<file path="config.mk">
export PLATFORM = ihp-sg13g2
export DESIGN_NAME = spad_acq_sequencer
export DESIGN_NICKNAME = d
export VERILOG_FILES = /design/src/rtl/spad_pkg.sv /design/src/rtl/spad_frame_tracker.sv /design/src/rtl/spad_acq_sequencer.sv
export SDC_FILE = /design/constraint.sdc
export NUM_CORES = 1
export LEC_CHECK = 0
export BUFFER_PORTS_ARGS = -buffer_cell sg13g2_buf_4
export CAP_MARGIN = 20
export CORE_MARGIN = 20
export CORE_UTILIZATION = 40
export CTS_CLUSTER_DIAMETER = 50
export DETAILED_ROUTE_END_ITERATION = 6
export MAX_ROUTING_LAYER = Metal4
export SLEW_MARGIN = 10
export SYNTH_ARGS = -nofsm -noshare
export SYNTH_HDL_FRONTEND = slang
export SYNTH_HIERARCHICAL = 1
export SYNTH_SLANG_ARGS = --single-unit
</file>
<file path="constraint.sdc">
create_clock -name clk -period 2.5 [get_ports clk]
set_input_delay 0.5 -clock clk [delete_from_list [all_inputs] [get_ports clk]]
set_output_delay 0.5 -clock clk [all_outputs]
set_load 0.01 [all_outputs]
</file>
<file path="src/rtl/spad_pkg.sv">
// Shared definitions for the SPAD readout path: sequencer state encoding,
// frame geometry and the layout of the 16-bit readout FIFO word.
package spad_pkg;

    localparam int unsigned SPAD_FRAME_PIX = 512;
    localparam int unsigned SPAD_ADDR_W    = 10;

    // FIFO word field offsets: {addr[9:0], pad, data[4:0]}
    localparam int unsigned ADDR_LSB = 6;
    localparam int unsigned PAD_BIT  = 5;
    localparam int unsigned DATA_W   = 5;
    localparam int unsigned WORD_W   = SPAD_ADDR_W + 1 + DATA_W;

    typedef struct packed {
        logic [SPAD_ADDR_W-1:0] addr;
        logic                   pad;
        logic [DATA_W-1:0]      data;
    } spad_word_t;

    typedef enum logic [2:0] {
        ST_IDLE,
        ST_ARM,
        ST_RUN,
        ST_PAUSE,
        ST_STOP,
        ST_DONE,
        ST_FLUSH
    } seq_state_t;

endpackage

</file>
<file path="src/rtl/spad_frame_tracker.sv">
// Snoops the readout FSM's FIFO writes: tracks the expected pixel address,
// flags order errors, strobes the FRAME_PIX-2 / frame-end writes and runs
// the inactivity watchdog.
// Ports:
//   clk, rst        clock, synchronous active-low reset
//   i_clr           clear expected address (acquisition start)
//   i_snoop         snooped writes are checked/counted only while high
//   i_wd_en         watchdog counting enable (counter held at 0 when low)
//   i_wd_kick       restart the watchdog (write seen or lock acquired)
//   i_fifowr/i_dout snooped FIFO write strobe and word
//   o_*_c           single-cycle combinational strobes for the sequencer
module spad_frame_tracker
    import spad_pkg::*;
#(
    parameter int unsigned FRAME_PIX   = SPAD_FRAME_PIX,
    parameter int unsigned TIMEOUT_CYC = 4096
) (
    input  logic              clk,
    input  logic              rst,
    input  logic              i_clr,
    input  logic              i_snoop,
    input  logic              i_wd_en,
    input  logic              i_wd_kick,
    input  logic              i_fifowr,
    input  logic [WORD_W-1:0] i_dout,
    output logic              o_wr_bad_c,
    output logic              o_pre_end_c,
    output logic              o_frame_end_c,
    output logic              o_timeout_c
);

    localparam int unsigned PIX_W = $clog2(FRAME_PIX);
    localparam int unsigned WD_W  = $clog2(TIMEOUT_CYC) + 1;

    logic [PIX_W-1:0] r_exp_addr;
    logic [WD_W-1:0]  r_wd_cnt;
    spad_word_t       w_word;
    logic             w_snoop_wr;
    logic             w_match;
    logic             w_wr_ok;
    logic             w_unused_data;

    assign w_word        = i_dout;
    assign w_unused_data = ^w_word.data;
    assign w_snoop_wr    = i_snoop & i_fifowr;
    // Address field must equal the zero-extended expected address, pad bit clear
    assign w_match       = (w_word.addr == SPAD_ADDR_W'(r_exp_addr)) & ~w_word.pad;
    assign w_wr_ok       = w_snoop_wr & w_match;

    assign o_wr_bad_c    = w_snoop_wr & ~w_match;
    assign o_pre_end_c   = w_wr_ok & (r_exp_addr == PIX_W'(FRAME_PIX - 2));
    assign o_frame_end_c = w_wr_ok & (r_exp_addr == PIX_W'(FRAME_PIX - 1));
    assign o_timeout_c   = i_wd_en & ~i_wd_kick & (r_wd_cnt == WD_W'(TIMEOUT_CYC - 1));

    // Expected pixel address, wrapping at the end of each frame
    always_ff @(posedge clk) begin
        if (!rst || i_clr) begin
            r_exp_addr <= '0;
        end else if (w_wr_ok) begin
            r_exp_addr <= (r_exp_addr == PIX_W'(FRAME_PIX - 1)) ? '0 : r_exp_addr + PIX_W'(1);
        end
    end

    // Watchdog: cycles since last kick while enabled
    always_ff @(posedge clk) begin
        if (!rst || !i_wd_en || i_wd_kick) begin
            r_wd_cnt <= '0;
        end else if (r_wd_cnt != WD_W'(TIMEOUT_CYC - 1)) begin
            r_wd_cnt <= r_wd_cnt + WD_W'(1);
        end
    end

endmodule

</file>
<file path="src/rtl/spad_acq_sequencer.sv">
// Frame-level acquisition controller for the SPAD readout FSM. Runs N frames
// or continuously, stops/pauses the FSM cleanly at frame boundaries, and
// flushes it on abort, address-order error or timeout.
// Ports:
//   clk, rst                      80 MHz clock, synchronous active-low reset
//   start, abort                  host one-cycle pulses
//   continuous, num_frames,
//   window_cfg                    run configuration, sampled at start
//   pll_locked, fifo_prog_full    status inputs
//   fsm_fifowr, fsm_dout          snooped readout-FSM FIFO writes
//   fsm_en, fsm_window_cycles,
//   fsm_rst                       controls to the readout FSM
//   busy, done, frames_done,
//   err_timeout, err_seq          status back to the host
module spad_acq_sequencer
    import spad_pkg::*;
#(
    parameter int unsigned FRAME_PIX   = SPAD_FRAME_PIX,
    parameter int unsigned FCNT_W      = 16,
    parameter int unsigned TIMEOUT_CYC = 4096,
    parameter int unsigned RST_CYC     = 2
) (
    input  logic              clk,
    input  logic              rst,
    input  logic              start,
    input  logic              abort,
    input  logic              continuous,
    input  logic [FCNT_W-1:0] num_frames,
    input  logic [1:0]        window_cfg,
    input  logic              pll_locked,
    input  logic              fifo_prog_full,
    input  logic              fsm_fifowr,
    input  logic [WORD_W-1:0] fsm_dout,
    output logic              fsm_en,
    output logic [1:0]        fsm_window_cycles,
    output logic              fsm_rst,
    output logic              busy,
    output logic              done,
    output logic [FCNT_W-1:0] frames_done,
    output logic              err_timeout,
    output logic              err_seq
);

    localparam int unsigned RST_W = $clog2(RST_CYC) + 1;

    seq_state_t        r_state;
    logic              r_cont;
    logic [FCNT_W-1:0] r_num;
    logic              r_frame_seen;
    logic [RST_W-1:0]  r_rst_cnt;
    logic              r_fsm_en;
    logic [1:0]        r_fsm_win;
    logic              r_fsm_rst;
    logic              r_busy;
    logic              r_done;
    logic [FCNT_W-1:0] r_frames_done;
    logic              r_err_timeout;
    logic              r_err_seq;

    logic w_snoop;
    logic w_armed;
    logic w_wd_en;
    logic w_wd_kick;
    logic w_clr;
    logic w_wr_bad;
    logic w_pre_end;
    logic w_frame_end;
    logic w_timeout;
    logic w_last;
    logic w_flush;

    assign w_snoop   = (r_state == ST_RUN) | (r_state == ST_PAUSE) | (r_state == ST_STOP);
    assign w_armed   = w_snoop | (r_state == ST_ARM);
    assign w_wd_en   = (r_state == ST_ARM) | (r_state == ST_RUN) | (r_state == ST_STOP);
    // Lock arriving ends the ARM wait, so it also restarts the watchdog for RUN
    assign w_wd_kick = fsm_fifowr | ((r_state == ST_ARM) & pll_locked);
    assign w_clr     = (r_state == ST_IDLE) & start;
    // frames_done has not yet counted the frame whose FRAME_PIX-2 write is in flight
    assign w_last    = ~r_cont & ((r_frames_done + FCNT_W'(1)) == r_num);
    assign w_flush   = w_armed & (abort | w_wr_bad | w_timeout);

    spad_frame_tracker #(
        .FRAME_PIX   (FRAME_PIX),
        .TIMEOUT_CYC (TIMEOUT_CYC)
    ) u_tracker (
        .clk           (clk),
        .rst           (rst),
        .i_clr         (w_clr),
        .i_snoop       (w_snoop),
        .i_wd_en       (w_wd_en),
        .i_wd_kick     (w_wd_kick),
        .i_fifowr      (fsm_fifowr),
        .i_dout        (fsm_dout),
        .o_wr_bad_c    (w_wr_bad),
        .o_pre_end_c   (w_pre_end),
        .o_frame_end_c (w_frame_end),
        .o_timeout_c   (w_timeout)
    );

    // Sequencer FSM with registered outputs
    always_ff @(posedge clk) begin
        if (!rst) begin
            r_state       <= ST_IDLE;
            r_cont        <= 1'b0;
            r_num         <= '0;
            r_frame_seen  <= 1'b0;
            r_rst_cnt     <= '0;
            r_fsm_en      <= 1'b0;
            r_fsm_win     <= '0;
            r_fsm_rst     <= 1'b0;
            r_busy        <= 1'b0;
            r_done        <= 1'b0;
            r_frames_done <= '0;
            r_err_timeout <= 1'b0;
            r_err_seq     <= 1'b0;
        end else begin
            r_done <= 1'b0;
            // A frame-end write counts even when an abort lands on the same cycle
            if (w_frame_end && !(&r_frames_done)) begin
                r_frames_done <= r_frames_done + FCNT_W'(1);
            end
            if (w_flush) begin
                r_state   <= ST_FLUSH;
                r_fsm_en  <= 1'b0;
                r_fsm_rst <= 1'b1;
                r_rst_cnt <= '0;
                if (!abort && w_wr_bad)  r_err_seq     <= 1'b1;
                if (!abort && w_timeout) r_err_timeout <= 1'b1;
            end else begin
                case (r_state)
                    ST_IDLE: begin
                        if (start) begin
                            r_cont        <= continuous;
                            r_num         <= num_frames;
                            r_fsm_win     <= window_cfg;
                            r_frames_done <= '0;
                            r_err_timeout <= 1'b0;
                            r_err_seq     <= 1'b0;
                            r_busy        <= 1'b1;
                            r_state       <= (!continuous && num_frames == '0) ? ST_DONE : ST_ARM;
                        end
                    end
                    ST_ARM: begin
                        if (pll_locked) begin
                            r_fsm_en <= 1'b1;
                            r_state  <= ST_RUN;
                        end
                    end
                    ST_RUN: begin
                        // Decide at FRAME_PIX-2 so en is low before the FSM's CLEAR sample
                        if (w_pre_end) begin
                            if (w_last) begin
                                r_fsm_en <= 1'b0;
                                r_state  <= ST_STOP;
                            end else if (fifo_prog_full) begin
                                r_fsm_en     <= 1'b0;
                                r_frame_seen <= 1'b0;
                                r_state      <= ST_PAUSE;
                            end
                        end
                    end
                    ST_PAUSE: begin
                        if (w_frame_end) begin
                            r_frame_seen <= 1'b1;
                        end else if (r_frame_seen && !fifo_prog_full) begin
                            r_fsm_en <= 1'b1;
                            r_state  <= ST_RUN;
                        end
                    end
                    ST_STOP: begin
                        if (w_frame_end) r_state <= ST_DONE;
                    end
                    ST_DONE: begin
                        r_done   <= 1'b1;
                        r_fsm_en <= 1'b0;
                        r_busy   <= 1'b0;
                        r_state  <= ST_IDLE;
                    end
                    ST_FLUSH: begin
                        if (r_rst_cnt == RST_W'(RST_CYC - 1)) begin
                            r_fsm_rst <= 1'b0;
                            r_busy    <= 1'b0;
                            r_state   <= ST_IDLE;
                        end else begin
                            r_rst_cnt <= r_rst_cnt + RST_W'(1);
                        end
                    end
                    default: begin
                        r_state <= ST_IDLE;
                    end
                endcase
            end
        end
    end

    assign fsm_en            = r_fsm_en;
    assign fsm_window_cycles = r_fsm_win;
    assign fsm_rst           = r_fsm_rst;
    assign busy              = r_busy;
    assign done              = r_done;
    assign frames_done       = r_frames_done;
    assign err_timeout       = r_err_timeout;
    assign err_seq           = r_err_seq;

endmodule

</file>
==> impl_metrics.ini, run 1 <==
[synthesis]
synth.distinct_cells = 30
synth_seq_area_share_pct = 44.74
postSynthCellCount = 479
synth_area_per_cell_um2 = 15.77
ys_ff_latch = 69
yosysWarnings = 4
synth_area_um2 = 7555

[layout]
layout-drive-gt1-share_pct = 13.06
area_growth_pct = 24.83
utilization_pct = 52.11
layout_common_cells = 69 x dfrbpq_1, 69 x tiehi, 61 x buf_4
stdcell_area_um2 = 9431
nets = 676
n_antenna_cell = 0
layout.cells.non_filler = 643

[worst_setup_path]
cp_cell_sequence = inv_1 -> nor2_1 -> o21ai_1 -> nand2_1 -> nor2b_1 -> nor2b_1 -> or3_1 -> or3_1 -> o21ai_1 -> a21o_1 -> a21o_1 -> or3_1 -> and4_1 -> nor3_2
critPathLaunchType = register
cp_common_cell = or3_1
critPathMaxFanout = 6
cp_slowest_cell = dfrbpq_1
max_stage_delay_ps = 230
critPathKind = reg2reg
required_ps = 2710
arrival_ps = 2400
crit_path_end_kind = register

[route]
route.metal3.wl_mm = 6.143
wl_metal2_mm = 8.332
dr.pass1.iters = 4
first_iter_violations = 170
num_vias = 3711
via_per_inst = 5.771
drcViolationCount = 0
wl_per_cell_um = 22.99
ant_nets = 0
wl_metal4_um = 305
wirelength_mm = 14.78

[power]
vdd_drop_max_mv = 3.685
finalPower_mw = 3.193
p_leak_nw = 586.9
power.density_nw_per_um2 = 338.6

[run]
drv_cap = 0

[floorplanning]
die_w_um = 177.4
taps = 0
row_count = 35
die_y_um = 177.4
die-area_um2 = 31480
core_region_area_um2 = 18100
boundaryPins = 66
initial_core_util_pct = 41.74

[clocking]
cts_inserted_buffers = 17
cts_buffer_depth = 2
clkTransAtPathRegs_ps = 30
cts-resized-gates = 0
cts_sinks = 69
root_buffer = buf_4
postCtsSetupRepairBufs = 0
h-tree-depth = 4
cts_tree = done
clkLatencyLatePin_ps = 340
cts_hold_buf = 0

[placed_design]
detailedPlace.worstSlack_ps = 187.9
postPlaceCellArea_um2 = 8979
dp_cells = 615
gp_congestion = 0.6388
port_buffers = 60
dp.final_hpwl_mm = 11.81

[grt]
grt_antenna_before_repair = 0
first_global_vias = 3801
grt_pass1_wl_mm = 23.74
overflow = 0
grt_usage_pct = 9.248
grt_max_degree = 17

[timing]
tightest_slew_ps = 422.0
hold_slack_ps = 285.9
rsz0062_at_grt = no
drv_fanout = 1
slew_viol_final = 0
relSlewSlack_pct = 83.17
hold_viol = 0
fin_tns_setup_ps = 0
fin_crit_sh_pct = 87.34
finClkSkew_ps = 4.965
worst_slack_ps = 316.6
setup_viol = 0
min_period_ps = 2183
max_freq_mhz = 458.0

[status]
status = complete, but fails checks
violations = fanout limit

[worst_hold_path]
hp-class = reg2reg
[critical path, delay by kind of cell, from the launching register on]
family          cells  cell delay [ps]
simple gates        9             1260
compound gates      4              450
flops               1              230
buf+inv             1              130
[final timing paths]
kind	startpoint	end	slack [ps]	cells past startpoint
worst max-delay path	r_state[1]	r_state[2]	320	14
worst min-delay path	err_seq	err_seq	290	2
worst max register to register	r_state[1]	r_state[2]	320	14
worst min register to register	err_seq	err_seq	290	2
[kinds of logic (layout without fill, tap and decap cells)]
kind of cell / after synthesis / in the layout / share of synthesized area [%]
buffers and inverters: 33 / 130 / 2.714
xor gates and xnor gates: 47 / 47 / 9.030
muxes: 18 / 18 / 4.323
and+or+nand+nor: 238 / 238 / 29.64
DFF: 69 / 69 / 44.74
other: 2 / 69 / 0.1921
AOI/OAI and AO/OA: 72 / 72 / 9.365
[area by class of cell]
class                   instances  area (um^2)
tie cells                      69        500.8
multi-input cells             375         3955
flip-flops and latches         69         3380
clock inverters                11        59.88
fillers                      1039         8667
clock buffers                  17        391.9
inverters                      19        103.4
repair buffers                 83         1040
[Yosys cell counts (all sizes together)]
cell / count / share of area [%]
xnor2: 34 / 6.5
nor3: 19 / 2.5
nand3: 17 / 2.0
and2: 25 / 3.0
nor2b: 11 / 1.3
nand4: 14 / 2.0
nand3b: 2 / 0.34
tiehi: 2 / 0.19
o21ai: 23 / 2.8
and4: 12 / 2.3
nor4: 18 / 3.0
mux2: 18 / 4.3
a21oi: 36 / 4.3
a22oi: 2 / 0.29
or4: 4 / 0.77
or2: 6 / 0.74
and3: 4 / 0.67
nand2b: 7 / 0.84
or3: 8 / 1.3
buf: 14 / 1.3
xor2: 13 / 2.5
nand2: 41 / 3.9
dfrbpq: 69 / 45
inv: 19 / 1.4
a221oi: 6 / 1.2
a21o: 5 / 0.84
nor2: 50 / 4.8
[metal layers]
layer,vias up,GRT usage (%),part of all wire [%]
Metal2,1661,17.62,56
Metal5,-,-,0
Metal1,1984,-,-
Metal3,66,9.921,42
Metal4,0,0,2.1
[power by group]
group          internal, mW  switching (mW)
Clock                 0.495           0.322
Sequential             1.63          0.0555
Combinational         0.322           0.364
Total                  2.45           0.741
[flip-flops by register name, indices dropped and copies added (netlist names), 2 cells and up]
name                  flops
frames_done              16
u_tracker/r_exp_addr      9
r_state                   3
r_num                    16
r_rst_cnt                 2
u_tracker/r_wd_cnt       13
fsm_window_cycles         2
Power figures use the tool's default switching activity.
==> run 2: changes to the inputs <==
PLACE_DENSITY_LB_ADDON = 0.08   (was default)
==> run 2 against run 1 <==
  * Worst setup slack better by 1.3 ps
  * Critical path depth did not move
  * Largest power group unchanged
  * Register-to-register slack hardly changed
  * First-iteration DRC count shrank 12%
  * Largest cell class unchanged
  * Cell area grew 0.13%
  * The run still ends with fanout limit unresolved
  * Worst hold slack improved by 13 ps
  * Combinational power about the same
  * Critical path type unchanged
  * Clock power increased by 0.5%
  * Utilization rose by 0.070 points
==> impl_metrics.ini, run 2 (synthesis gave the netlist of run 1 again) <==
[floorplanning]
core_region_area_um2 = 18100
initial_core_util_pct = 41.74
die_y_um = 177.4
row_count = 35
die_w_um = 177.4
boundaryPins = 66
taps = 0
die-area_um2 = 31480

[worst_setup_path]
cp_common_cell = or3_1
critPathTopFamily = simple AND/OR/NAND/NOR gates
critPathKind = reg2reg
critPathLaunchType = register
cp_slowest_cell = dfrbpq_1
cp_cell_sequence = inv_1 -> nor2_1 -> o21ai_1 -> nand2_1 -> nor2b_1 -> nor2b_1 -> or3_1 -> or3_1 -> o21ai_1 -> a21o_1 -> a21o_1 -> or3_1 -> and4_1 -> nor3_2
required_ps = 2700
crit_buf_inv = 1
crit_path_end_kind = register
max_stage_delay_ps = 240
critPathMaxFanout = 6
arrival_ps = 2390

[clocking]
cts_hold_buf = 0
cts_buffer_depth = 2
cts_tree = done
root_buffer = buf_4
clkTransAtPathRegs_ps = 40
clkLatencyLatePin_ps = 330
h-tree-depth = 4
cts_inserted_buffers = 17
cts_sinks = 69
cts-resized-gates = 0
postCtsSetupRepairBufs = 0

[timing]
setup_viol = 0
fin_crit_sh_pct = 87.29
max_freq_mhz = 458.3
tightest_slew_ps = 365.2
drv_fanout = 1
relSlewSlack_pct = 85.43
rsz0062_at_grt = no
fin_tns_setup_ps = 0
finClkSkew_ps = 5.099
slew_viol_final = 0
min_period_ps = 2182
hold_viol = 0

[route]
wl_per_cell_um = 22.93
ant_nets = 0
dr.pass1.iters = 4
via_per_inst = 5.544
num_vias = 3576
first_iter_violations = 149
wirelength_mm = 14.79
drcViolationCount = 0

[grt]
grt_pass1_wl_mm = 23.78
grt_usage_pct = 9.156
grt_max_degree = 17
overflow = 0
grt_antenna_before_repair = 0
first_global_vias = 3762

[placed_design]
dp_cells = 617
port_buffers = 60
gp_congestion = 0.5982
dp.final_hpwl_mm = 11.63
postPlaceCellArea_um2 = 8992

[power]
p_leak_nw = 583.1
vdd_drop_max_mv = 2.984
power.density_nw_per_um2 = 338.8

[layout]
fillers = 1074
n_antenna_cell = 0
multi_input_area_um2 = 3955
area_growth_pct = 25.00
layout-drive-gt1-share_pct = 12.87
seq_area_um2 = 3380
layout.cells.non_filler = 645
nets = 678
layout_common_cells = 69 x dfrbpq_1, 69 x tiehi, 61 x buf_4
stdcell_area_um2 = 9444

[worst_hold_path]
hp-class = reg2reg

[status]
violations = fanout limit
status = complete, but fails checks

[run]
drv_cap = 0
## run 2: routing by layer
metal | wire length, um | vias up | track usage (%)
Metal2 | 8328 | 1554 | 16.64
Metal4 | 150 | 0 | 0
Metal1 | - | 1986 | -
Metal5 | 0 | - | -
Metal3 | 6311 | 36 | 10.43
## run 2: report_power, final
part | internal (mW) | switching [mW]
clock network | 0.495 | 0.327
registers | 1.63 | 0.0569
logic | 0.323 | 0.365
## run 2: stage by stage
stage               setup WS [ps]  util (%)  hold slack, ps  total power, mW
global placement            235.2     49.68           283.8            2.377
floorplan                   173.7         -           262.5            2.182
global route                99.90     52.18           302.1            3.355
CTS                         319.9     52.18           302.0            3.229
detailed placement          236.7     49.68           289.9            2.389
finish                      317.8     52.18           299.3            3.200
## run 2: path summary, 6_finish.rpt
| path | start | to | slack (ps) | cells after the start |
|---|---|---|---|---|
| setup / recovery | r_state[1] | r_state[2] | 320 | 14 |
| hold / removal | u_tracker/r_wd_cnt[12] | u_tracker/r_wd_cnt[12] | 300 | 2 |
| setup reg to reg | r_state[1] | r_state[2] | 320 | 14 |
| hold reg to reg | u_tracker/r_wd_cnt[12] | u_tracker/r_wd_cnt[12] | 300 | 2 |
## run 2: worst register-to-register path, stage delays in order (launching register included)
cell      delay [ps]
dfrbpq_1         240
inv_1            140
nor2_1           190
o21ai_1          110
nand2_1           50
nor2b_1          160
nor2b_1          190
or3_1            180
or3_1            110
o21ai_1           50
a21o_1           150
a21o_1           140
or3_1            170
and4_1           110
nor3_2            80
## run 2: area by class of cell
| type | instances | area share (%) |
|---|---|---|
| Timing Repair Buffer | 85 | 11.14 |
| Tie cell | 69 | 5.303 |
| Sequential cell | 69 | 35.79 |
| Clock inverter | 11 | 0.6340 |
| Clock buffer | 17 | 4.150 |
| Inverter | 19 | 1.095 |
| Multi-Input combinational cell | 375 | 41.88 |
==> run 3: changes to the inputs <==
RECOVER_POWER = 50   (was default)
==> run 3 against run 2 <==
  * The flow still finishes with violations (fanout limit)
  * Combinational power decreased by 1%
  * Sequential power barely moved
  * Worst setup slack better by 3.5 ps
  * Via count rose by 0.81%
  * Maximum frequency grew 0.16%
  * Clock-buffer cell count unchanged
  * Register-to-register slack about the same
  * First-iteration DRC count is 5.4% higher
  * Sequential cell count did not move
  * Clock skew barely moved
  * Cell count is the same
  * Critical path type unchanged
  * Largest cell class unchanged
  * Largest power group unchanged
==> impl_metrics.ini, run 3 (synthesis gave the netlist of run 1 again) <==
[run]
drv_cap = 0

[timing]
relSlewSlack_pct = 85.44
tightest_slew_ps = 365.1
slew_viol_final = 0
fin_tns_setup_ps = 0
max_freq_mhz = 459.0
drv_fanout = 1
hold_viol = 0
finClkSkew_ps = 5.175
min_period_ps = 2179
fin_crit_sh_pct = 87.15
rsz0062_at_grt = no
setup_viol = 0

[floorplanning]
die_y_um = 177.4
row_count = 35
initial_core_util_pct = 41.74
taps = 0
core_region_area_um2 = 18100
boundaryPins = 66
die_w_um = 177.4
die-area_um2 = 31480

[route]
wl_per_cell_um = 22.95
ant_nets = 0
first_iter_violations = 157
wirelength_mm = 14.80
via_per_inst = 5.589
dr.pass1.iters = 4
drcViolationCount = 0
num_vias = 3605

[layout]
layout-drive-gt1-share_pct = 8.992
nets = 678
n_antenna_cell = 0
layout_common_cells = 69 x dfrbpq_1, 69 x tiehi, 50 x nor2_1
area_growth_pct = 24.14

[clocking]
cts_tree = done
root_buffer = buf_4
cts_hold_buf = 0
cts_buffer_depth = 2
postCtsSetupRepairBufs = 0
h-tree-depth = 4
clkLatencyLatePin_ps = 330
cts_inserted_buffers = 17
cts_sinks = 69
cts-resized-gates = 0
clkTransAtPathRegs_ps = 30

[power]
finalPower_mw = 3.188
p_leak_nw = 582.6
power.density_nw_per_um2 = 339.9
vdd_drop_max_mv = 2.978

[status]
status = complete, but fails checks
violations = fanout limit

[worst_setup_path]
arrival_ps = 2380
crit_path_end_kind = register
max_stage_delay_ps = 240
critPathLaunchType = register
crit_buf_inv = 1
cp_slowest_cell = dfrbpq_1
cp_common_cell = or3_1
critPathMaxFanout = 6
required_ps = 2700
cp_cell_sequence = inv_1 -> nor2_1 -> o21ai_1 -> nand2_1 -> nor2b_1 -> nor2b_1 -> or3_1 -> or3_1 -> o21ai_1 -> a21o_1 -> a21o_1 -> or3_1 -> and4_1 -> nor3_2
critPathTopFamily = simple AND/OR/NAND/NOR gates
critPathKind = reg2reg

[placed_design]
port_buffers = 60
gp_congestion = 0.5982
dp.final_hpwl_mm = 11.63

[grt]
overflow = 0
first_global_vias = 3762
grt_pass1_wl_mm = 23.78
grt_usage_pct = 9.156
grt_max_degree = 17
grt_antenna_before_repair = 0

[worst_hold_path]
hp-class = reg2reg
run 3: cell types whose count changed in the layout (fill, tap and decap cells not counted):
cell           before  now
buf_4              61   36
buf_1              25   34
dlygate4sd2_1       0   16
run 3: routing by layer:
layer	routed length, um	vias to the layer above	global-route usage [%]
Metal5	0	-	-
Metal4	271	0	0
Metal3	6323	59	10.43
Metal2	8209	1561	16.64
Metal1	-	1985	-
run 3: area by class of cell:
class | instances | area [um^2]
clock inverter | 11 | 59.88
sequential | 69 | 3380
clock buffer | 17 | 391.9
timing repair buffer | 85 | 987.0
tie | 69 | 500.8
inverter | 19 | 103.4
multi-input combinational | 375 | 3955
fill | 1075 | 8720
run 3: through the flow:
stage          setup slack, ps  instances  utilization [%]  area [um^2]  hold WS (ps)
2_1_floorplan            173.7        546                -         8041         262.5
3_3_place_gp             235.2        617            49.68         8992         283.8
3_5_place_dp             236.7        617            49.68         8992         289.9
4_1_cts                  319.9        645            52.18         9444         302.0
5_1_grt                  99.90        645            51.82         9379         302.1
6_report                 321.3        645            51.82         9379         296.3
run 3: path summary, 6_finish.rpt:
path / end / from / cells past startpoint / slack, ps
worst min register to register: fsm_window_cycles[0] / fsm_window_cycles[0] / 2 / 300
worst max-delay path: r_state[2] / r_state[1] / 14 / 320
worst max register to register: r_state[2] / r_state[1] / 14 / 320
worst min-delay path: fsm_window_cycles[0] / fsm_window_cycles[0] / 2 / 300
run 3: worst min-delay path, cell delays in order, from the launching register on:
cell and delay, ps:
dfrbpq_1 170, nand2_1 30, a21oi_1 50
run 3: power breakdown:
group / total (mW) / switching (mW) / internal [mW]
Clock: 0.821 / 0.326 / 0.495
Sequential: 1.69 / 0.0554 / 1.63
Combinational: 0.678 / 0.366 / 0.312
Total: 3.19 / 0.747 / 2.44
